[src/rtl/line_loader.sv]
// -----------------------------------------------------------------------------
// line_loader
//
// Program loader for the line memory. Accepts a byte stream over a
// valid/ready handshake, packs bytes big-endian into LINE_WIDTH-bit lines and
// writes each completed line to the line memory write port at consecutive
// addresses starting at 0. While a program is loading, busy holds the
// sequencer off.
//
// Ports
//   clk           : single clock, rising edge
//   rst           : synchronous active-high reset
//   start         : one-cycle pulse that opens a load session (from idle/error)
//   s_valid       : stream byte present
//   s_data        : stream byte
//   s_last        : final byte of the program (qualified by s_valid)
//   s_ready       : loader accepts a byte this cycle
//   wr_en         : line memory write strobe
//   wr_addr       : line memory write address (held between writes)
//   wr_line       : line memory write data (held between writes)
//   busy          : load in progress
//   done          : one-cycle pulse after a successful load
//   err           : sticky load error (partial line or memory overflow)
//   lines_loaded  : lines written in the current or last session
// -----------------------------------------------------------------------------
module line_loader #(
   parameter int unsigned IP_WIDTH   = 8,
   parameter int unsigned LINE_WIDTH = 32
) (
   input  logic                  clk,
   input  logic                  rst,
   input  logic                  start,
   input  logic                  s_valid,
   input  logic [7:0]            s_data,
   input  logic                  s_last,
   output logic                  s_ready,
   output logic                  wr_en,
   output logic [IP_WIDTH-1:0]   wr_addr,
   output logic [LINE_WIDTH-1:0] wr_line,
   output logic                  busy,
   output logic                  done,
   output logic                  err,
   output logic [IP_WIDTH:0]     lines_loaded
);

   localparam int unsigned Bytes = LINE_WIDTH / 8;
   // Keep the byte counter at least one bit wide for single-byte lines.
   localparam int unsigned CntW  = (Bytes > 1) ? $clog2(Bytes) : 1;

   localparam logic [CntW-1:0]     LastByte = CntW'(Bytes - 1);
   localparam logic [IP_WIDTH-1:0] AddrMax  = '1;

   typedef enum logic [2:0] {
      StIdle,
      StAssemble,
      StWrite,
      StDone,
      StError
   } state_e;

   state_e                state_q, state_d;
   logic [IP_WIDTH-1:0]   addr_q, addr_d;
   logic [CntW-1:0]       cnt_q, cnt_d;
   logic [LINE_WIDTH-1:0] sr_q, sr_d;
   logic                  last_q, last_d;
   logic [IP_WIDTH:0]     lines_q, lines_d;
   logic [IP_WIDTH-1:0]   wr_addr_q, wr_addr_d;
   logic [LINE_WIDTH-1:0] wr_line_q, wr_line_d;

   logic                  xfer;
   logic                  line_full;
   logic                  session_start;
   logic [LINE_WIDTH-1:0] sr_shift;

   // s_ready is a pure decode of state, so a transfer needs only s_valid here.
   assign xfer          = (state_q == StAssemble) && s_valid;
   assign line_full     = (cnt_q == LastByte);
   // start only opens a session when not busy.
   assign session_start = start && ((state_q == StIdle) || (state_q == StError));
   // First byte of a line ends up in the MSBs after Bytes shifts.
   assign sr_shift      = (sr_q << 8) | LINE_WIDTH'(s_data);

   // ---------------------------------------------------------------------------
   // State register
   // ---------------------------------------------------------------------------
   always_ff @(posedge clk) begin
      if (rst) begin
         state_q <= StIdle;
      end else begin
         state_q <= state_d;
      end
   end

   // ---------------------------------------------------------------------------
   // Next-state logic
   // ---------------------------------------------------------------------------
   always_comb begin
      state_d = state_q;
      unique case (state_q)
         StIdle: begin
            if (start) begin
               state_d = StAssemble;
            end
         end
         StAssemble: begin
            if (xfer) begin
               if (line_full) begin
                  state_d = StWrite;
               end else if (s_last) begin
                  // Program ended mid-line: the partial line is dropped.
                  state_d = StError;
               end
            end
         end
         StWrite: begin
            if (last_q) begin
               state_d = StDone;
            end else if (addr_q == AddrMax) begin
               // Memory full but the stream has more data.
               state_d = StError;
            end else begin
               state_d = StAssemble;
            end
         end
         StDone: begin
            state_d = StIdle;
         end
         StError: begin
            if (start) begin
               state_d = StAssemble;
            end
         end
         default: begin
            state_d = StIdle;
         end
      endcase
   end

   // ---------------------------------------------------------------------------
   // Datapath registers
   // ---------------------------------------------------------------------------
   always_ff @(posedge clk) begin
      if (rst) begin
         addr_q    <= '0;
         cnt_q     <= '0;
         sr_q      <= '0;
         last_q    <= 1'b0;
         lines_q   <= '0;
         wr_addr_q <= '0;
         wr_line_q <= '0;
      end else begin
         addr_q    <= addr_d;
         cnt_q     <= cnt_d;
         sr_q      <= sr_d;
         last_q    <= last_d;
         lines_q   <= lines_d;
         wr_addr_q <= wr_addr_d;
         wr_line_q <= wr_line_d;
      end
   end

   // ---------------------------------------------------------------------------
   // Datapath next-state logic
   // ---------------------------------------------------------------------------
   always_comb begin
      addr_d    = addr_q;
      cnt_d     = cnt_q;
      sr_d      = sr_q;
      last_d    = last_q;
      lines_d   = lines_q;
      wr_addr_d = wr_addr_q;
      wr_line_d = wr_line_q;

      if (session_start) begin
         addr_d  = '0;
         cnt_d   = '0;
         lines_d = '0;
         last_d  = 1'b0;
      end

      if (xfer) begin
         sr_d = sr_shift;
         if (line_full) begin
            cnt_d  = '0;
            last_d = s_last;
            // Write port registers are loaded here so they present the line
            // during the WRITE cycle and hold it afterwards.
            wr_addr_d = addr_q;
            wr_line_d = sr_shift;
         end else begin
            cnt_d = cnt_q + CntW'(1);
         end
      end

      if (state_q == StWrite) begin
         lines_d = lines_q + (IP_WIDTH + 1)'(1);
         if (!last_q && (addr_q != AddrMax)) begin
            addr_d = addr_q + IP_WIDTH'(1);
         end
      end
   end

   // ---------------------------------------------------------------------------
   // Outputs: decoded from state and registers only
   // ---------------------------------------------------------------------------
   always_comb begin
      s_ready = 1'b0;
      wr_en   = 1'b0;
      busy    = 1'b0;
      done    = 1'b0;
      err     = 1'b0;
      unique case (state_q)
         StIdle: begin
         end
         StAssemble: begin
            s_ready = 1'b1;
            busy    = 1'b1;
         end
         StWrite: begin
            wr_en = 1'b1;
            busy  = 1'b1;
         end
         StDone: begin
            done = 1'b1;
            busy = 1'b1;
         end
         StError: begin
            err = 1'b1;
         end
         default: begin
         end
      endcase
   end

   assign wr_addr      = wr_addr_q;
   assign wr_line      = wr_line_q;
   assign lines_loaded = lines_q;

endmodule

[config.mk]
export PLATFORM = ihp-sg13g2
export DESIGN_NAME = line_loader
export DESIGN_NICKNAME = d
export VERILOG_FILES = /design/src/rtl/line_loader.sv
export SDC_FILE = /design/constraint.sdc
export NUM_CORES = 1
export LEC_CHECK = 0
export ABC_AREA = 1
export BUFFER_PORTS_ARGS = -buffer_cell sg13g2_buf_2
export CORE_MARGIN = 20
export CORE_UTILIZATION = 45
export DETAILED_ROUTE_END_ITERATION = 7
export PLACE_DENSITY = 0.68
export SYNTH_ARGS = -nofsm -noshare
export SYNTH_HDL_FRONTEND = slang
export SYNTH_SLANG_ARGS = --single-unit
[constraint.sdc]
create_clock -name clk -period 1.5 [get_ports clk]
set_input_delay 0.075 -clock clk [delete_from_list [all_inputs] [get_ports clk]]
set_output_delay 0.075 -clock clk [all_outputs]
set_load 0.01 [all_outputs]
==> summary.txt, run 1 <==
Primary FF master, synth: dfrbpq_1
CP Class: reg -> reg
GR Layer Usage Metal3: 10.2%
period utilization: 86.1%
Initial Util: 46.5%
Die X: 164 microns
Yosys top cell area share: 61.3%
Post-Syn Area: 6960 sq um
Routed WL: 12,200 microns
clk sinks: 87
Final #Nets: 613
Netlist cell types: 23
layer with the highest usage: Metal2
failing checks: fanout limit
Critical Path RT: 1.71 ns
Multi-input gate area: 2070 sq um
Clock Skew: 0.00289 ns
Worst Max-Slew Pin Slew: 0.298 ns
Reg clk slew, reported paths: 0.03 ns
relative slew slack: 88.1%
Reg area: 4260 sq um
Remaining DRCs: 0
vias in the first global route: 3,258
Die ar.: 27,000 sq um
Placed Instances: 570
TritonCTS clock tree: built
Antenna Cells: 0
Core Area: 15,000 sq um
count leader, synth: dfrbpq_1
Buffers on Ports: 66
DP Area: 8210 sq um
initial antenna violation count: 0
Detailed Route Iter0 Violations: 147
root buffer cell: buf_4
Tmin final: 1.29 ns
sequential share of the synthesized area: 61.3%
Max Clock Freq: 0.774 GHz
synth top area cells: dfrbpq_1 (61%), a21oi_1 (11%), o21ai_1 (9.9%), inv_1 (4.5%), buf_8 (2.7%)
DRT Metal2 WL: 6720 microns
Avg Cell Area, Syn: 17.4 sq um
Metal4 routed wirelength: 154 microns
Metal3 wire length: 5310 microns
average routed wire per standard cell: 20.1 microns
Critical Path AT: 1.50 ns
fin cells: 607
Hold Crit Class: in -> reg
Vias/cell: 5.13
setup violators final: 0
first-pass GRT wire length: 19,700 microns
Post-Synthesis Cells: 399
Post-Route Setup TNS: 0 ns
Vias: 3,114
Setup Buffers After CTS: 0
maximum number of pins on one net before global-route repair: 17
fin area: 8830 sq um
n_taps: 0
Top Ports: 67
Die H: 164 microns
TritonRoute pass-1 iters: 4
worst-path fanout max: 8
global-route track usage on Metal2: 16.4%
filler cell count: 794
clock latency on the worst-skew pair: 0.34 ns
HPWL after detailed placement: 9510 microns
maximum vdd ir drop: 11,700 uV
CTS max path bufs: 2
crit-path cells: nor3_2, nand2_2, buf_1, inv_2, buf_8, buf_1, o21ai_1, a21oi_1
gr ovfl total: 0
Synth Register Bits: 87
Post-DRT Antenna Nets: 0
max incr delay on CP: 0.21 ns
CP dominant cell by count: buf_1
Largest delay share family, worst path: buffers and inverters
number of max-cap violations: 0
Power Density: 545 nW/um^2
Yosys top cell by area: dfrbpq_1
clock buffer count from CTS: 17
Syn. warnings: 1
Finished Core Util: 59.0%
final hold vios: 0
H-tree Lvls: 4
All-Layer GR Usage: 6.47%
critical path's slowest cell: dfrbpq_1
num rows: 32
CP Buf/Inv Count: 4
PostCTS Resize Cnt: 0
CP Capture Type: flip-flop
status: finished, violations left
Max Slew Vio Count: 0
GR Layer Usage Metal4: 0%
routability congestion estimate: 0.491
RSZ-0062 raised after global routing: no
CP startpoint kind: flip-flop
top cells by count, synth: dfrbpq_1 (87), a21oi_1 (81), o21ai_1 (76)
synth-to-layout area growth: 27.0%
Post-CTS Hold Buffers: 11
ratio of cells with drive above 1 in the final layout: 16.0%
max-fanout violation count: 1
P_leak: 429 nW
-- path summary, 6_finish.rpt --
path | from | end | slack [ns] | depth (start not counted)
worst min-delay path | s_valid | wr_line[17] | 0.07 | 4
worst min register to register | sr_q[21] | wr_line[29] | 0.29 | 2
worst max register to register | state_q[2] | sr_q[8] | 0.21 | 8
worst max-delay path | state_q[2] | sr_q[8] | 0.21 | 8
-- cells in the final DEF (no fill, tap or decap) --
| cell | count |
|---|---|
| a21oi_1 | 81 |
| a221oi_1 | 4 |
| a22oi_1 | 2 |
| and2_1 | 1 |
| and3_1 | 2 |
| buf_1 | 34 |
| buf_2 | 71 |
| buf_4 | 1 |
| buf_8 | 17 |
| dfrbpq_1 | 87 |
| dlygate4sd3_1 | 11 |
| inv_1 | 66 |
| inv_2 | 3 |
| nand2_1 | 26 |
| nand2_2 | 1 |
| nand2b_1 | 4 |
| nand3_1 | 6 |
| nand4_1 | 1 |
| nor2_1 | 14 |
| nor2_2 | 2 |
| nor2b_1 | 1 |
| nor3_1 | 6 |
| nor3_2 | 2 |
| o21ai_1 | 76 |
| tiehi | 87 |
| xnor2_1 | 1 |
-- worst min-delay path, stage by stage --
cell and delay (ns):
buf_2 0.07, nand2_2 0.04, nor2_2 0.07, a21oi_1 0.08
-- metrics by stage --
stage	setup slack [ns]	hold WS, ns	total power [mW]
CTS	0.195	0.0576	4.85
floorplan	0.363	0.187	3.36
global route	0.0652	0.0635	4.97
detailed placement	0.220	0.265	3.42
finish	0.209	0.0651	4.82
global placement	0.276	0.264	3.42
-- area by class of cell --
type / count / area share, %
Clock inverter: 9 / 0.555
Multi-Input combinational cell: 230 / 23.5
Timing Repair Buffer: 117 / 12.4
Clock buffer: 17 / 4.44
Tie cell: 87 / 7.15
Inverter: 60 / 3.76
Sequential cell: 87 / 48.2
-- flip-flops by register name (all words and copies together) (netlist names) --
| name | cells |
|---|---|
| state_q | 3 |
| wr_line | 32 |
| wr_addr | 8 |
| addr_q | 8 |
| sr_q | 24 |
| last_q | 1 |
| cnt_q | 2 |
| lines_loaded | 9 |
-- logic make-up after synthesis --
kind of cell	count (synthesis)	share of synthesized area, %
AOI/OAI and AO/OA	163	21.6
buffers and inverters	81	8.84
other	1	0.104
DFF	87	61.3
xor gates and xnor gates	1	0.209
and+or+nand+nor	66	7.98
-- routing by layer --
layer   share of wire, %  vias up
Metal5                 0        -
Metal2                55     1350
Metal4               1.3        0
Metal3                44       28
Metal1                 -     1736
-- power by group --
group | internal [mW] | total (mW) | switching, mW
clock | 0.822 | 1.41 | 0.586
combinational | 0.0666 | 0.191 | 0.125
sequential | 3.20 | 3.22 | 0.0192
Power figures use the tool's default switching activity.
==> run 2: changes to the inputs <==
clock period = 1.6 ns   (was 1.5 ns; I/O delays follow)
==> run 2 against run 1 <==
Effect of this change:
- the run still ends with fanout limit unresolved
- count of clock-buffer cells in the layout unchanged
- register-to-register slack improved by 0.05 ns
- global-route usage is essentially flat
- die area stayed put
- power shrank 6.5%
- wire length about the same
- non-clock buffer count shrank 4
- clock power fell by 7%
==> summary.txt, run 2 (synthesis results as in run 1) <==
Final #Nets: 609
PostCTS Resize Cnt: 0
Finished Core Util: 58.7%
Reg clk slew, reported paths: 0.03 ns
critical path's slowest cell: nand3_1
failing checks: fanout limit
routability congestion estimate: 0.486
Vias/cell: 5.22
part of the power in registers: 67.0%
Largest delay share family, worst path: simple AND/OR/NAND/NOR gates
maximum vdd ir drop: 7380 uV
status: finished, violations left
gr ovfl total: 0
Reg area: 4260 sq um
Die ar.: 27,000 sq um
Initial Util: 46.5%
ratio of cells with drive above 1 in the final layout: 15.6%
clock network power share: 29.2%
maximum number of pins on one net before global-route repair: 17
average routed wire per standard cell: 20.2 microns
P_leak: 427 nW
Critical Path RT: 1.81 ns
worst-path fanout max: 6
Hold Crit Class: in -> reg
HPWL after detailed placement: 9510 microns
Core Area: 15,000 sq um
Int Pwr: 3.83 mW
Power Density: 513 nW/um^2
most frequent cells in the layout: dfrbpq_1 (87), tiehi (87), a21oi_1 (81)
switching power: 0.679 mW
initial antenna violation count: 0
Critical Path AT: 1.55 ns
Top Ports: 67
CTS max path bufs: 2
Remaining DRCs: 0
Post-Route Setup TNS: 0 ns
final hold vios: 0
root buffer cell: buf_4
Post-DRT Antenna Nets: 0
Multi-input gate area: 2070 sq um
max-fanout violation count: 1
RSZ-0062 raised after global routing: no
clock buffer count from CTS: 17
TritonCTS clock tree: built
CP Capture Type: flip-flop
Max Clock Freq: 0.744 GHz
n_taps: 0
combinational fraction of design power: 3.9%
Die X: 164 microns
synth-to-layout area growth: 26.3%
first-pass GRT wire length: 19,900 microns
num rows: 32
Antenna Cells: 0
Routed WL: 12,200 microns
Worst Max-Slew Pin Slew: 0.295 ns
Max Slew Vio Count: 0
Vias: 3,148
crit-path cells: inv_1, nand3_1, nor2_2, nand3_1, nor2_1, nand2_1, xnor2_1, nor2_1
Placed Instances: 567
CP Class: reg -> reg
clk sinks: 87
CP Buf/Inv Count: 1
setup violators final: 0
max reg flops: 32
Die H: 164 microns
Clock Skew: 0.00523 ns
clock latency on the worst-skew pair: 0.33 ns
period utilization: 84.0%
Metal4 routed wirelength: 104 microns
Buffers on Ports: 66
number of max-cap violations: 0
Tmin final: 1.34 ns
DRT Metal2 WL: 6510 microns
relative slew slack: 88.2%
max incr delay on CP: 0.24 ns
H-tree Lvls: 4
Metal3 wire length: 5580 microns
All-Layer GR Usage: 6.46%
Setup Buffers After CTS: 0
Detailed Route Iter0 Violations: 134
Post-CTS Hold Buffers: 10
filler cell count: 818
fin cells: 603
Sw Share: 15.1%
vias in the first global route: 3,341
TritonRoute pass-1 iters: 4
CP startpoint kind: flip-flop
[run 2: power by group through the flow]
stage          combinational, mW  clock (mW)  sequential [mW]
2_1_floorplan              0.106           0             3.04
3_3_place_gp               0.151           0             3.05
3_5_place_dp               0.155           0             3.05
4_1_cts                    0.171        1.36             3.02
5_1_grt                    0.198        1.44             3.02
6_report                   0.174        1.31             3.02
[run 2: final cells by class]
type | count | share of cell area [%]
multi-input cells | 230 | 23.6
clock inverters | 9 | 0.557
flip-flops and latches | 87 | 48.5
repair buffers | 113 | 12.0
clock buffers | 17 | 4.46
tie cells | 87 | 7.18
inverters | 60 | 3.78
[run 2: final timing paths]
| path | to | start | cells past startpoint | slack (ns) |
|---|---|---|---|---|
| min reg2reg | wr_line[22] | wr_line[22] | 2 | 0.29 |
| max reg2reg | addr_q[6] | state_q[2] | 8 | 0.26 |
| max | addr_q[6] | state_q[2] | 8 | 0.26 |
| min | addr_q[5] | rst | 4 | 0.02 |
[run 2: routing by layer]
layer | global-route usage, % | share of wire, %
Metal2 | 16.0 | 53
Metal3 | 10.4 | 46
Metal4 | 0 | 0.85
Metal5 | 0 | 0
[run 2: metrics by stage]
step | power [mW] | hold WS [ns] | worst slack (ns) | instance area (sq um)
after detailed placement | 3.20 | 0.268 | 0.305 | 8190
after CTS | 4.55 | 0.00395 | 0.240 | 8790
after global placement | 3.20 | 0.263 | 0.384 | 8190
final | 4.51 | 0.0178 | 0.256 | 8790
after global routing | 4.66 | 0.0101 | 0.115 | 8790
after floorplan | 3.15 | 0.192 | 0.463 | 7580
[run 2: worst reg2reg max path: stages (launching register included)]
cell and delay (ns):
dfrbpq_1 0.22, inv_1 0.06, nand3_1 0.15, nor2_2 0.11, nand3_1 0.24, nor2_1 0.15, nand2_1 0.11, xnor2_1 0.12
nor2_1 0.06
